**src/rtl/seq_detect_param.sv**
```systemverilog
// Parametrised serial sequence detector: KMP prefix-state tracker with overlap / non-overlap
// restart, Mealy or Moore match flag, and a saturating match counter.
module seq_detect_param #(
  parameter int unsigned       PAT_W   = 4,
  parameter logic [PAT_W-1:0]  PATTERN = 4'b1101,
  parameter bit                OVERLAP = 1'b1,
  parameter bit                MEALY   = 1'b1,
  parameter int unsigned       CNT_W   = 8
) (
  input  logic                         cp,
  input  logic                         rd,
  input  logic                         en,
  input  logic                         x,
  input  logic                         clr,
  output logic                         z,
  output logic [$clog2(PAT_W+1)-1:0]   st,
  output logic [CNT_W-1:0]             match_cnt
);

  localparam int unsigned      StW    = $clog2(PAT_W + 1);
  localparam int unsigned      TblN   = 1 << StW;
  localparam logic [StW-1:0]   LastSt = StW'(PAT_W - 1);
  localparam logic [CNT_W-1:0] CntMax = '1;

  // Longest k < PAT_W such that the first k pattern bits equal the last k bits of
  // (first s pattern bits, b). On a full match this yields the longest proper border.
  function automatic int unsigned kmp_next(int unsigned s, bit b);
    int unsigned best;
    int unsigned pos;
    bit          ok;
    bit          sb;
    best = 0;
    for (int unsigned k = 1; k <= s + 1; k++) begin
      if (k < PAT_W) begin
        ok = 1'b1;
        for (int unsigned i = 0; i < k; i++) begin
          pos = s + 1 - k + i;
          sb  = (pos == s) ? b : PATTERN[PAT_W - 1 - pos];
          if (sb != PATTERN[PAT_W - 1 - i]) ok = 1'b0;
        end
        if (ok) best = k;
      end
    end
    return best;
  endfunction

  logic [TblN-1:0][StW-1:0] nxt0;
  logic [TblN-1:0][StW-1:0] nxt1;

  for (genvar g = 0; g < TblN; g++) begin : g_nxt
    if (g < PAT_W) begin : g_live
      localparam int unsigned N0 = kmp_next(g, 1'b0);
      localparam int unsigned N1 = kmp_next(g, 1'b1);
      assign nxt0[g] = StW'(N0);
      assign nxt1[g] = StW'(N1);
    end else begin : g_pad
      assign nxt0[g] = '0;
      assign nxt1[g] = '0;
    end
  end

  logic [StW-1:0]   st_q, st_d;
  logic [CNT_W-1:0] cnt_q, cnt_d;
  logic             z_q, z_d;
  logic             hit;

  always_comb begin
    hit   = (st_q == LastSt) && (x == PATTERN[0]);
    st_d  = st_q;
    cnt_d = cnt_q;
    z_d   = z_q;
    if (rd) begin
      st_d  = '0;
      cnt_d = '0;
      z_d   = 1'b0;
    end else begin
      z_d = en & hit;
      if (en) begin
        if (hit && !OVERLAP) begin
          st_d = '0;
        end else begin
          st_d = x ? nxt1[st_q] : nxt0[st_q];
        end
      end
      // clr acts regardless of en and beats a same-edge increment
      if (clr) begin
        cnt_d = '0;
      end else if (en && hit && (cnt_q != CntMax)) begin
        cnt_d = cnt_q + 1'b1;
      end
    end
  end

  always_ff @(posedge cp) begin
    st_q  <= st_d;
    cnt_q <= cnt_d;
    z_q   <= z_d;
  end

  assign z         = MEALY ? (en & ~rd & hit) : (z_q & ~rd);
  assign st        = st_q;
  assign match_cnt = cnt_q;

endmodule

```
**config.mk**
```make
export PLATFORM = ihp-sg13g2
export DESIGN_NAME = seq_detect_param
export DESIGN_NICKNAME = d
export VERILOG_FILES = /design/src/rtl/seq_detect_param.sv
export SDC_FILE = /design/constraint.sdc
export NUM_CORES = 1
export LEC_CHECK = 0
export BUFFER_PORTS_ARGS = -buffer_cell sg13g2_buf_2
export CORE_AREA = 18 18 81 84
export CTS_CLUSTER_DIAMETER = 40
export DETAILED_ROUTE_END_ITERATION = 10
export DIE_AREA = 0 0 99 102
export GPL_TIMING_DRIVEN = 0
export SYNTH_ARGS = -nofsm -noshare
export SYNTH_HDL_FRONTEND = slang
export SYNTH_SLANG_ARGS = --single-unit
```
**constraint.sdc**
```tcl
create_clock -name cp -period 0.83 [get_ports cp]
set_input_delay 0.083 -clock cp [delete_from_list [all_inputs] [get_ports cp]]
set_output_delay 0.083 -clock cp [all_outputs]
set_load 0.005 [all_outputs]
```
==> metrics.md, run 1 <==
| Metric | Value |
|---|---|
| Max Clock Freq | `between 1000 and 1500 MHz` |
| RSZ-0062 raised after global routing | `true` |
| Metal4 wire len | `between 60 and 70 microns` |
| Drt wl/cell | `roughly 20 microns` |
| Hold path endpoint | `match_cnt[0]` |
| Period utilisation layout | `1.07` |
| Gr ovfl total | `0` |
| GRT Total Usage | `0.0306` |
| Number of remaining DRC errors | `0` |
| Post-synth top cells | `dfrbpq_1, a21oi_1, nor2_1` |
| Detailed placement HPWL | `~1.6 mm` |
| Slew margin rel. | `0.912` |
| Crit Reg-Reg Endpoint | `match_cnt[2]` |
| Pin count of the biggest net entering global routing | `8` |
| Share of the synthesized area in the top cell type | `0.550` |
| GPL Wtd Cong | `0.521` |
| Via/cell ratio | `around 5.3` |
| Row count | `17` |
| Nets@finish | `about 120` |
| # Taps | `0` |
| Die W | `99 microns` |
| #FFs+latches synth | `13` |
| Post-Syn Instances | `68` |
| Mean Syn Cell Area | `17.0 sq um` |
| Clock Skew | `between 0.008 and 0.009 ns` |
| Share of cells above drive strength 1 | `0.301` |
| IO Count | `17` |
| Yosys Warn Count | `1` |
| Sequential area share after synthesis | `0.550` |
| Max_cap viols | `0` |
| R2r setup slk | `-0.06 ns` |
| Peak supply drop | `3.68 mV` |
| HP Start | `clr` |
| Die ar. | `around 10,000 sq um` |
| Post-DRT Antenna Nets | `0` |
| Leading area contributor after synthesis | `dfrbpq_1` |
| First-pass GRT wire length | `between 3 and 4 mm` |
| Via count | `about 600` |
| Outcome | `finished with violations` |
| Area grow syn2layout | `35.0%` |
| Vias in the first global route | `575` |
| Worst-Margin Slew | `around 0.22 ns` |
| Pwr/cell area | `approximately 730 nW/um^2` |
| Critical path data required time | `around 0.9 ns` |
| Top-count cell post-synth | `dfrbpq_1` |
| WHS Path Cells | `4` |
| Leakage | `~160 nW` |
| Setup WS post-layout | `-0.0554 ns` |
| Number of max-fanout violations in the final report | `0` |
| Critical path capture point type | `flop` |
| Clock-pin slew on the worst setup and hold paths | `0.08 ns` |
| Ys flop type | `dfrbpq_1` |
| Router iterations before antenna repair | `4` |
| IO buf count | `15` |
| Min Tclk post-route | `0.885 ns` |
| Power consumption | `around 0.0011 W` |
| Core area | `between 4000 and 5000 sq um` |
| Routed wire length | `around 2.2 mm` |
| Clock sink count | `13` |
| Top sig layer | `Metal4` |
| RR Startpoint | `st[1]` |
| Height of the die | `~100 microns` |
| CTS tree | `built` |
| ANT cells | `0` |
| R2r worst-path depth | `6` |
| Total CTS buffers | `3` |
| CP max FO | `3` |
| Drt first-iter violations | `~80` |
| Initial core utilization | `0.289` |
| Skew-Pair Late Insertion Delay | `approximately 0.17 ns` |
| Final Max Slew Viols | `0` |
| Worst Hold Class | `input pin to flop` |
| H-tree Lvls | `1` |
| Metal3 WL | `approximately 950 microns` |
| Hold buffers post-CTS | `0` |
| Final setup fails | `4` |
| Worst Setup Start Kind | `flop` |
| Fin Hold WS | `about 0.12 ns` |
| WP data arrival | `~0.95 ns` |
| Final Hold Fails | `0` |
| Synth Cell Area | `approximately 1200 sq um` |
| Failing checks | `negative setup slack` |
| Initial antenna violation count | `0` |
| Maximum clock path buffer count | `2` |
| Wl on Metal2 | `between 1 and 1.5 mm` |
| Crit path kind | `flop to flop` |
| Synth top area cells | `dfrbpq_1, a21oi_1, nor2_1, nand3_1, and4_1` |
| Count of different cell masters after synthesis | `22` |
| Fillers | `between 200 and 300` |
| Root Driver | `buf_2` |
worst max-delay path, stage by stage (launching register included):
cell,delay [ns]
dfrbpq_2,0.21
nand4_1,0.13
buf_2,0.11
buf_1,0.07
nor2_2,0.08
nor2b_2,0.13
nor3_2,0.04
cells in the final DEF (no fill, tap or decap), types with 2 or more instances in the layout:
master	count
dfrbpq_1	5
o21ai_1	4
buf_1	15
inv_1	4
and4_1	3
nor2_2	3
buf_2	19
nor2b_1	3
nand4_1	2
nor2_1	5
nor3_1	3
nor3_2	2
nand3_1	5
tiehi	13
a21oi_1	8
and3_1	2
dfrbpq_2	8
timing repair:
| action | 4_1_cts | 5_1_grt |
|---|---|---|
| setup buffers | 7 | 7 |
| gates resized for setup | 7 | 8 |
| endpoints found under the setup margin | 8 | 11 |
| gates cloned | 0 | 0 |
| pin swaps | 5 | 7 |
per-stage QoR:
stage | setup slack, ns | util | area [sq um] | std cells | TNS, ns
after global routing | -0.108 | 0.390 | 1560 | 113 | -0.871
after CTS | -0.0335 | 0.371 | 1490 | 106 | -0.0689
after global placement | -0.0843 | 0.344 | 1380 | 95 | -0.186
after floorplan | 0.00755 | - | 1240 | 80 | 0
after detailed placement | -0.106 | 0.344 | 1380 | 95 | -0.268
final | -0.0554 | 0.390 | 1560 | 113 | -0.121
logic make-up after synthesis:
kind of cell,count (synthesis),synth area share
simple gates,32,0.266
compound gates,13,0.107
flops,13,0.550
buf+inv,6,0.0392
xor+xnor,2,0.0251
other cells,2,0.0125
power by group:
group           total, W  switching, W  internal [W]
combinational  0.0000610     0.0000343     0.0000266
sequential      0.000875    0.00000619      0.000868
clock           0.000202      0.000125     0.0000764
worst max-delay path by stage:
stage	start	end	slack, ns	depth (start not counted)
floorplan	st[0]	match_cnt[6]	0.008	4
CTS	st[1]	match_cnt[6]	-0.03	5
detailed placement	st[0]	match_cnt[6]	-0.11	4
finish	st[1]	match_cnt[2]	-0.06	6
global placement	st[0]	match_cnt[6]	-0.08	4
global route	st[1]	match_cnt[6]	-0.11	5
per-layer routing:
metal	global-route usage	vias to the layer above
Metal5	0	-
Metal4	0	0
Metal3	0.0457	13
Metal2	0.0799	261
Metal1	-	325
layout make-up:
class / instances / area (sq um) / share of cell area
plain buffers: 3 / 38.1 / 0.0244
clock buffers: 3 / 27.2 / 0.0174
clock inverters: 1 / 5.44 / 0.00348
inverters: 3 / 16.3 / 0.0105
multi-input cells: 47 / 483 / 0.309
flip-flops and latches: 13 / 651 / 0.417
tie cells: 14 / 102 / 0.0650
repair buffers: 29 / 240 / 0.153
Note: power is estimated with default switching activity, not from simulation.
==> inputs of run 2 (changes only) <==
--- a/config.mk
+++ b/config.mk
@@ -5,11 +5,11 @@
 export SDC_FILE = /design/constraint.sdc
 export NUM_CORES = 1
 export LEC_CHECK = 0
-export BUFFER_PORTS_ARGS = -buffer_cell sg13g2_buf_2
 export CORE_AREA = 18 18 81 84
 export CTS_CLUSTER_DIAMETER = 40
 export DETAILED_ROUTE_END_ITERATION = 10
 export DIE_AREA = 0 0 99 102
+export DONT_BUFFER_PORTS = 1
 export GPL_TIMING_DRIVEN = 0
 export SYNTH_ARGS = -nofsm -noshare
 export SYNTH_HDL_FRONTEND = slang
==> metrics.md, run 2 (synthesis gave the netlist of run 1 again) <==
| Metric | Value |
|---|---|
| Skew-Pair Late Insertion Delay | `about 0.17 ns` |
| Worst Hold Class | `input pin to flop` |
| GPL Wtd Cong | `0.540` |
| Wl on Metal2 | `~1 mm` |
| IO Count | `17` |
| Core area | `4010 sq um` |
| Die ar. | `10,100 sq um` |
| Metal4 wire len | `approximately 18 microns` |
| Gr ovfl total | `0` |
| Sw Ratio | `0.140` |
| Drt wl/cell | `about 22 microns` |
| Failing checks | `negative setup slack` |
| CP Capture Point | `match_cnt[6]` |
| Maximum clock path buffer count | `2` |
| Final Max Slew Viols | `0` |
| Initial core utilization | `0.289` |
| Critical path data required time | `between 0.8 and 0.9 ns` |
| Outcome | `finished with violations` |
| First-pass GRT wire length | `3.36 mm` |
| Crit path kind | `flop to flop` |
| Worst Setup Start Kind | `flop` |
| Clock Skew | `0.00398 ns` |
| # Taps | `0` |
| WP data arrival | `roughly 0.97 ns` |
| Fin Hold WS | `between 0.015 and 0.02 ns` |
| Pin count of the biggest net entering global routing | `8` |
| R2r worst-path depth | `5` |
| Pwr/cell area | `between 800 and 900 nW/um^2` |
| Crit Reg-Reg Endpoint | `match_cnt[6]` |
| RSZ-0062 raised after global routing | `true` |
| Peak supply drop | `roughly 6.3 mV` |
| CP max FO | `4` |
| Root Driver | `buf_2` |
| CTS tree | `built` |
| Sequential Power Share | `0.785` |
| Comb power frac | `0.038` |
| P_int | `approximately 0.00096 W` |
| Post-DRT Antenna Nets | `0` |
| Clock share of power | `0.177` |
| Die W | `99 microns` |
| Hold buffers post-CTS | `0` |
| Total CTS buffers | `3` |
| Final Hold Fails | `0` |
| Router iterations before antenna repair | `4` |
| Initial antenna violation count | `0` |
| Worst setup path start | `st[0]` |
| R2r setup slk | `-0.08 ns` |
| Setup WS post-layout | `-0.0764 ns` |
| Clock-pin slew on the worst setup and hold paths | `around 0.07 ns` |
| WHS Path Cells | `1` |
| Vias in the first global route | `approximately 540` |
| Number of remaining DRC errors | `0` |
| Fin util | `0.346` |
| Commonest non-fill, non-tap cell in the layout | `tiehi` |
| Metal3 WL | `~950 microns` |
| Slew margin rel. | `0.946` |
| Number of max-fanout violations in the final report | `0` |
| Most frequent cells in the layout | `tiehi, dfrbpq_2, a21oi_1` |
| Leakage | `between 150 and 200 nW` |
| Period utilisation layout | `1.09` |
| Drt first-iter violations | `55` |
| IO buf count | `0` |
| Area grow syn2layout | `19.7%` |
| Min Tclk post-route | `just over 0.9 ns` |
| Nets@finish | `95` |
| Row count | `17` |
| RR Startpoint | `st[0]` |
| Max_cap viols | `0` |
| Via/cell ratio | `about 5.7` |
| Share of cells above drive strength 1 | `0.247` |
| Via count | `506` |
| Switching Power | `roughly 0.00016 W` |
| Final setup fails | `7` |
| Height of the die | `between 100 and 150 microns` |
| Critical path capture point type | `flop` |
| Worst-Margin Slew | `approximately 0.13 ns` |
| ANT cells | `0` |
| Detailed placement HPWL | `1.53 mm` |
| Routed wire length | `a little under 2 mm` |
| GRT Total Usage | `0.0299` |
| H-tree Lvls | `1` |
| Max Clock Freq | `1100 MHz` |
| Clock sink count | `13` |
## run 2: cell types whose count changed in the layout (fill, tap and decap cells not counted), sizes merged
cell	change
buf	-24
## run 2: repair_timing
| item | CTS | global route |
|---|---|---|
| setup endpoints to repair | 9 | 12 |
| setup buffers | 4 | 2 |
| pin swaps | 8 | 5 |
| resized for setup | 10 | 9 |
| endpoints found under the hold margin | 0 | 0 |
## run 2: worst min-delay path by stage
stage,from,to
6_report,en,st[0]
5_1_grt,en,st[0]
4_1_cts,clr,match_cnt[0]
3_5_place_dp,rd,z
3_3_place_gp,rd,z
2_1_floorplan,rd,z
## run 2: final cells by class
type,count,area (sq um)
Tie cell,14,102
Timing Repair Buffer,5,54.4
Clock buffer,3,27.2
Clock inverter,1,5.44
Fill cell,263,2620
Buffer,3,38.1
Multi-Input combinational cell,47,490
Sequential cell,13,653
Inverter,3,16.3
## run 2: stage by stage
step | TNS (ns) | setup WS, ns | power, W | area (sq um) | instances
after floorplan | 0 | 0.00755 | 0.000919 | 1240 | 80
after global placement | -0.320 | -0.117 | 0.000926 | 1240 | 80
after detailed placement | -0.472 | -0.138 | 0.000928 | 1240 | 80
after CTS | -0.246 | -0.0560 | 0.00113 | 1340 | 88
after global routing | -0.836 | -0.149 | 0.00116 | 1390 | 89
final | -0.291 | -0.0764 | 0.00112 | 1390 | 89
## run 2: power by group through the flow
stage	clock network [W]	registers, W	logic (W)
after CTS	0.000215	0.000875	0.0000376
after global routing	0.000234	0.000875	0.0000499
final	0.000198	0.000877	0.0000427
after floorplan	0	0.000888	0.0000311
after global placement	0	0.000891	0.0000354
after detailed placement	0	0.000892	0.0000363
## run 2: critical path: stages (launching register included)
cell,delay (ns)
dfrbpq_2,0.23
nand4_1,0.14
buf_1,0.11
nor3_2,0.13
and3_1,0.16
nor3_1,0.03
## run 2: routing by layer
layer	up-vias	track usage	share of wire
Metal1	275	-	-
Metal2	227	0.0743	0.51
Metal3	4	0.0479	0.48
Metal4	0	0	0.0092
Metal5	-	0	0
==> inputs of run 3 (changes only) <==
--- a/config.mk
+++ b/config.mk
@@ -5,12 +5,17 @@
 export SDC_FILE = /design/constraint.sdc
 export NUM_CORES = 1
 export LEC_CHECK = 0
+export CELL_PAD_IN_SITES_DETAIL_PLACEMENT = 1
+export CELL_PAD_IN_SITES_GLOBAL_PLACEMENT = 1
 export CORE_AREA = 18 18 81 84
 export CTS_CLUSTER_DIAMETER = 40
 export DETAILED_ROUTE_END_ITERATION = 10
 export DIE_AREA = 0 0 99 102
 export DONT_BUFFER_PORTS = 1
 export GPL_TIMING_DRIVEN = 0
+export PLACE_DENSITY_LB_ADDON = 0.1
+export RECOVER_POWER = 100
+export SLEW_MARGIN = 20
 export SYNTH_ARGS = -nofsm -noshare
 export SYNTH_HDL_FRONTEND = slang
 export SYNTH_SLANG_ARGS = --single-unit
==> metrics.md, run 3 (synthesis gave the netlist of run 1 again) <==
| Metric | Value |
|---|---|
| Fin util | `0.347` |
| Maximum clock path buffer count | `2` |
| Number of max-fanout violations in the final report | `0` |
| Post-DRT Antenna Nets | `0` |
| Drt wl/cell | `approximately 23 microns` |
| Slew margin rel. | `0.943` |
| Total negative slack | `-0.126 ns` |
| Min Tclk post-route | `0.869 ns` |
| Max_cap viols | `0` |
| Crit-path cells | `and4_1 > buf_8 > nand3_1 > nor2b_1 > nor3_2` |
| Clock-pin slew on the worst setup and hold paths | `roughly 0.080 ns` |
| Grt Metal3 use | `0.0513` |
| Clock sink count | `13` |
| Worst Setup Start Kind | `flop` |
| GRT Metal2 Usage | `0.0757` |
| Final Hold Fails | `0` |
| Router iterations before antenna repair | `3` |
| Critical path capture point type | `flop` |
| Comb power frac | `0.037` |
| Fin Hold WS | `~0.016 ns` |
| ANT cells | `0` |
| Routed wire length | `around 2.1 mm` |
| Die ar. | `around 10,000 sq um` |
| Worst-Margin Slew | `about 0.14 ns` |
| RSZ-0062 raised after global routing | `true` |
| Initial antenna violation count | `0` |
| Pwr/cell area | `slightly above 800 nW/um^2` |
| Total CTS buffers | `3` |
| Sequential Power Share | `0.779` |
| GPL Wtd Cong | `0.472` |
| GRT Total Usage | `0.0312` |
| Routing usage on Metal4 | `0` |
| Clock Skew | `~0.00053 ns` |
| P_int | `approximately 0.00096 W` |
| CP max FO | `5` |
| Outcome | `finished with violations` |
| IO buf count | `0` |
| Via count | `504` |
| Detailed placement HPWL | `roughly 1.6 mm` |
| Share of cells above drive strength 1 | `0.253` |
| Nets@finish | `97` |
| Area grow syn2layout | `20.1%` |
| Initial core utilization | `0.289` |
| Critical path data required time | `approximately 0.9 ns` |
| Crit path kind | `flop to flop` |
| Row count | `17` |
| Failing checks | `negative setup slack` |
| Final Max Slew Viols | `0` |
| Clock share of power | `0.184` |
| Drt first-iter violations | `28` |
| Setup WS post-layout | `-0.0385 ns` |
| Gr ovfl total | `0` |
| Die W | `roughly 99 microns` |
| CTS tree | `built` |
| Peak supply drop | `2.18 mV` |
| WP data arrival | `0.92 ns` |
| # Taps | `0` |
| Switching Power | `about 0.00016 W` |
| Final setup fails | `4` |
| H-tree Lvls | `1` |
| Power consumption | `about 0.0011 W` |
| Period utilisation layout | `1.05` |
| Vias in the first global route | `about 510` |
| Crit path max-delay cell type | `dfrbpq_2` |
| Leakage | `around 160 nW` |
| IO Count | `17` |
| Worst Hold Class | `input pin to flop` |
| Hold buffers post-CTS | `0` |
| Max Clock Freq | `approximately 1200 MHz` |
| Height of the die | `between 100 and 150 microns` |
| Root Driver | `buf_2` |
| Commonest non-fill, non-tap cell in the layout | `tiehi` |
| Number of remaining DRC errors | `0` |
| First-pass GRT wire length | `3.33 mm` |
| Pin count of the biggest net entering global routing | `8` |
| Most frequent cells in the layout | `tiehi, dfrbpq_2, a21oi_1, buf_1, buf_2` |
| Core area | `around 4000 sq um` |
| Via/cell ratio | `5.54` |
| GRT Max-Usage Layer | `Metal2` |
| CP max stage delay | `around 0.23 ns` |
| Skew-Pair Late Insertion Delay | `0.17 ns` |
| Sw Ratio | `0.146` |
==> run 3: cell types whose count changed in the layout (fill, tap and decap cells not counted) <==
cell and delta:
nor2b_2 +1, buf_2 +2, dfrbpq_2 -1, buf_1 +1, buf_8 -1, dfrbpq_1 +1, nor2b_1 -1
==> run 3: critical path, delay by kind of cell, from the launching register on <==
family / cells / cell delay, ns
buf+inv: 1 / 0.08
flops: 1 / 0.23
simple gates: 4 / 0.43
==> run 3: path summary, 6_finish.rpt <==
check	endpoint	start	cells past startpoint	slack (ns)
worst max-delay path	match_cnt[2]	st[0]	5	-0.04
worst min-delay path	st[1]	en	1	0.02
worst max register to register	match_cnt[2]	st[0]	5	-0.04
worst min register to register	match_cnt[5]	match_cnt[5]	2	0.34
==> run 3: per-stage QoR <==
step	std cells	area (sq um)	setup slack (ns)
3_5_place_dp	80	1240	-0.141
2_1_floorplan	80	1240	0.00755
4_1_cts	90	1360	-0.0483
5_1_grt	91	1390	-0.106
3_3_place_gp	80	1240	-0.131
6_report	91	1390	-0.0385
==> run 3: power by group through the flow <==
stage          sequential, W  combinational [W]  clock [W]
6_report            0.000877          0.0000418   0.000207
5_1_grt             0.000874          0.0000480   0.000242
4_1_cts             0.000874          0.0000386   0.000223
3_5_place_dp        0.000891          0.0000368          0
3_3_place_gp        0.000891          0.0000370          0
2_1_floorplan       0.000888          0.0000311          0
==> run 3: layout make-up <==
class / instances / area, sq um
Fill cell: 287 / 2620
Sequential cell: 13 / 651
Multi-Input combinational cell: 47 / 494
Tie cell: 14 / 102
Timing Repair Buffer: 7 / 56.2
Buffer: 3 / 38.1
Clock buffer: 3 / 27.2
Inverter: 3 / 16.3
Clock inverter: 1 / 5.44
==> run 3: metal layers <==
layer   routed length (microns)  part of all wire  vias up
Metal5                        0                 0        -
Metal4                        3            0.0014        0
Metal3                      964              0.46        2
Metal2                     1120              0.54      224
Metal1                        -                 -      278
==> run 3: what timing repair did <==
item                                    CTS  global route
endpoints found under the setup margin    9            12
pin swaps                                 6             3
setup buffers                             6             1
gates resized for setup                  13             4
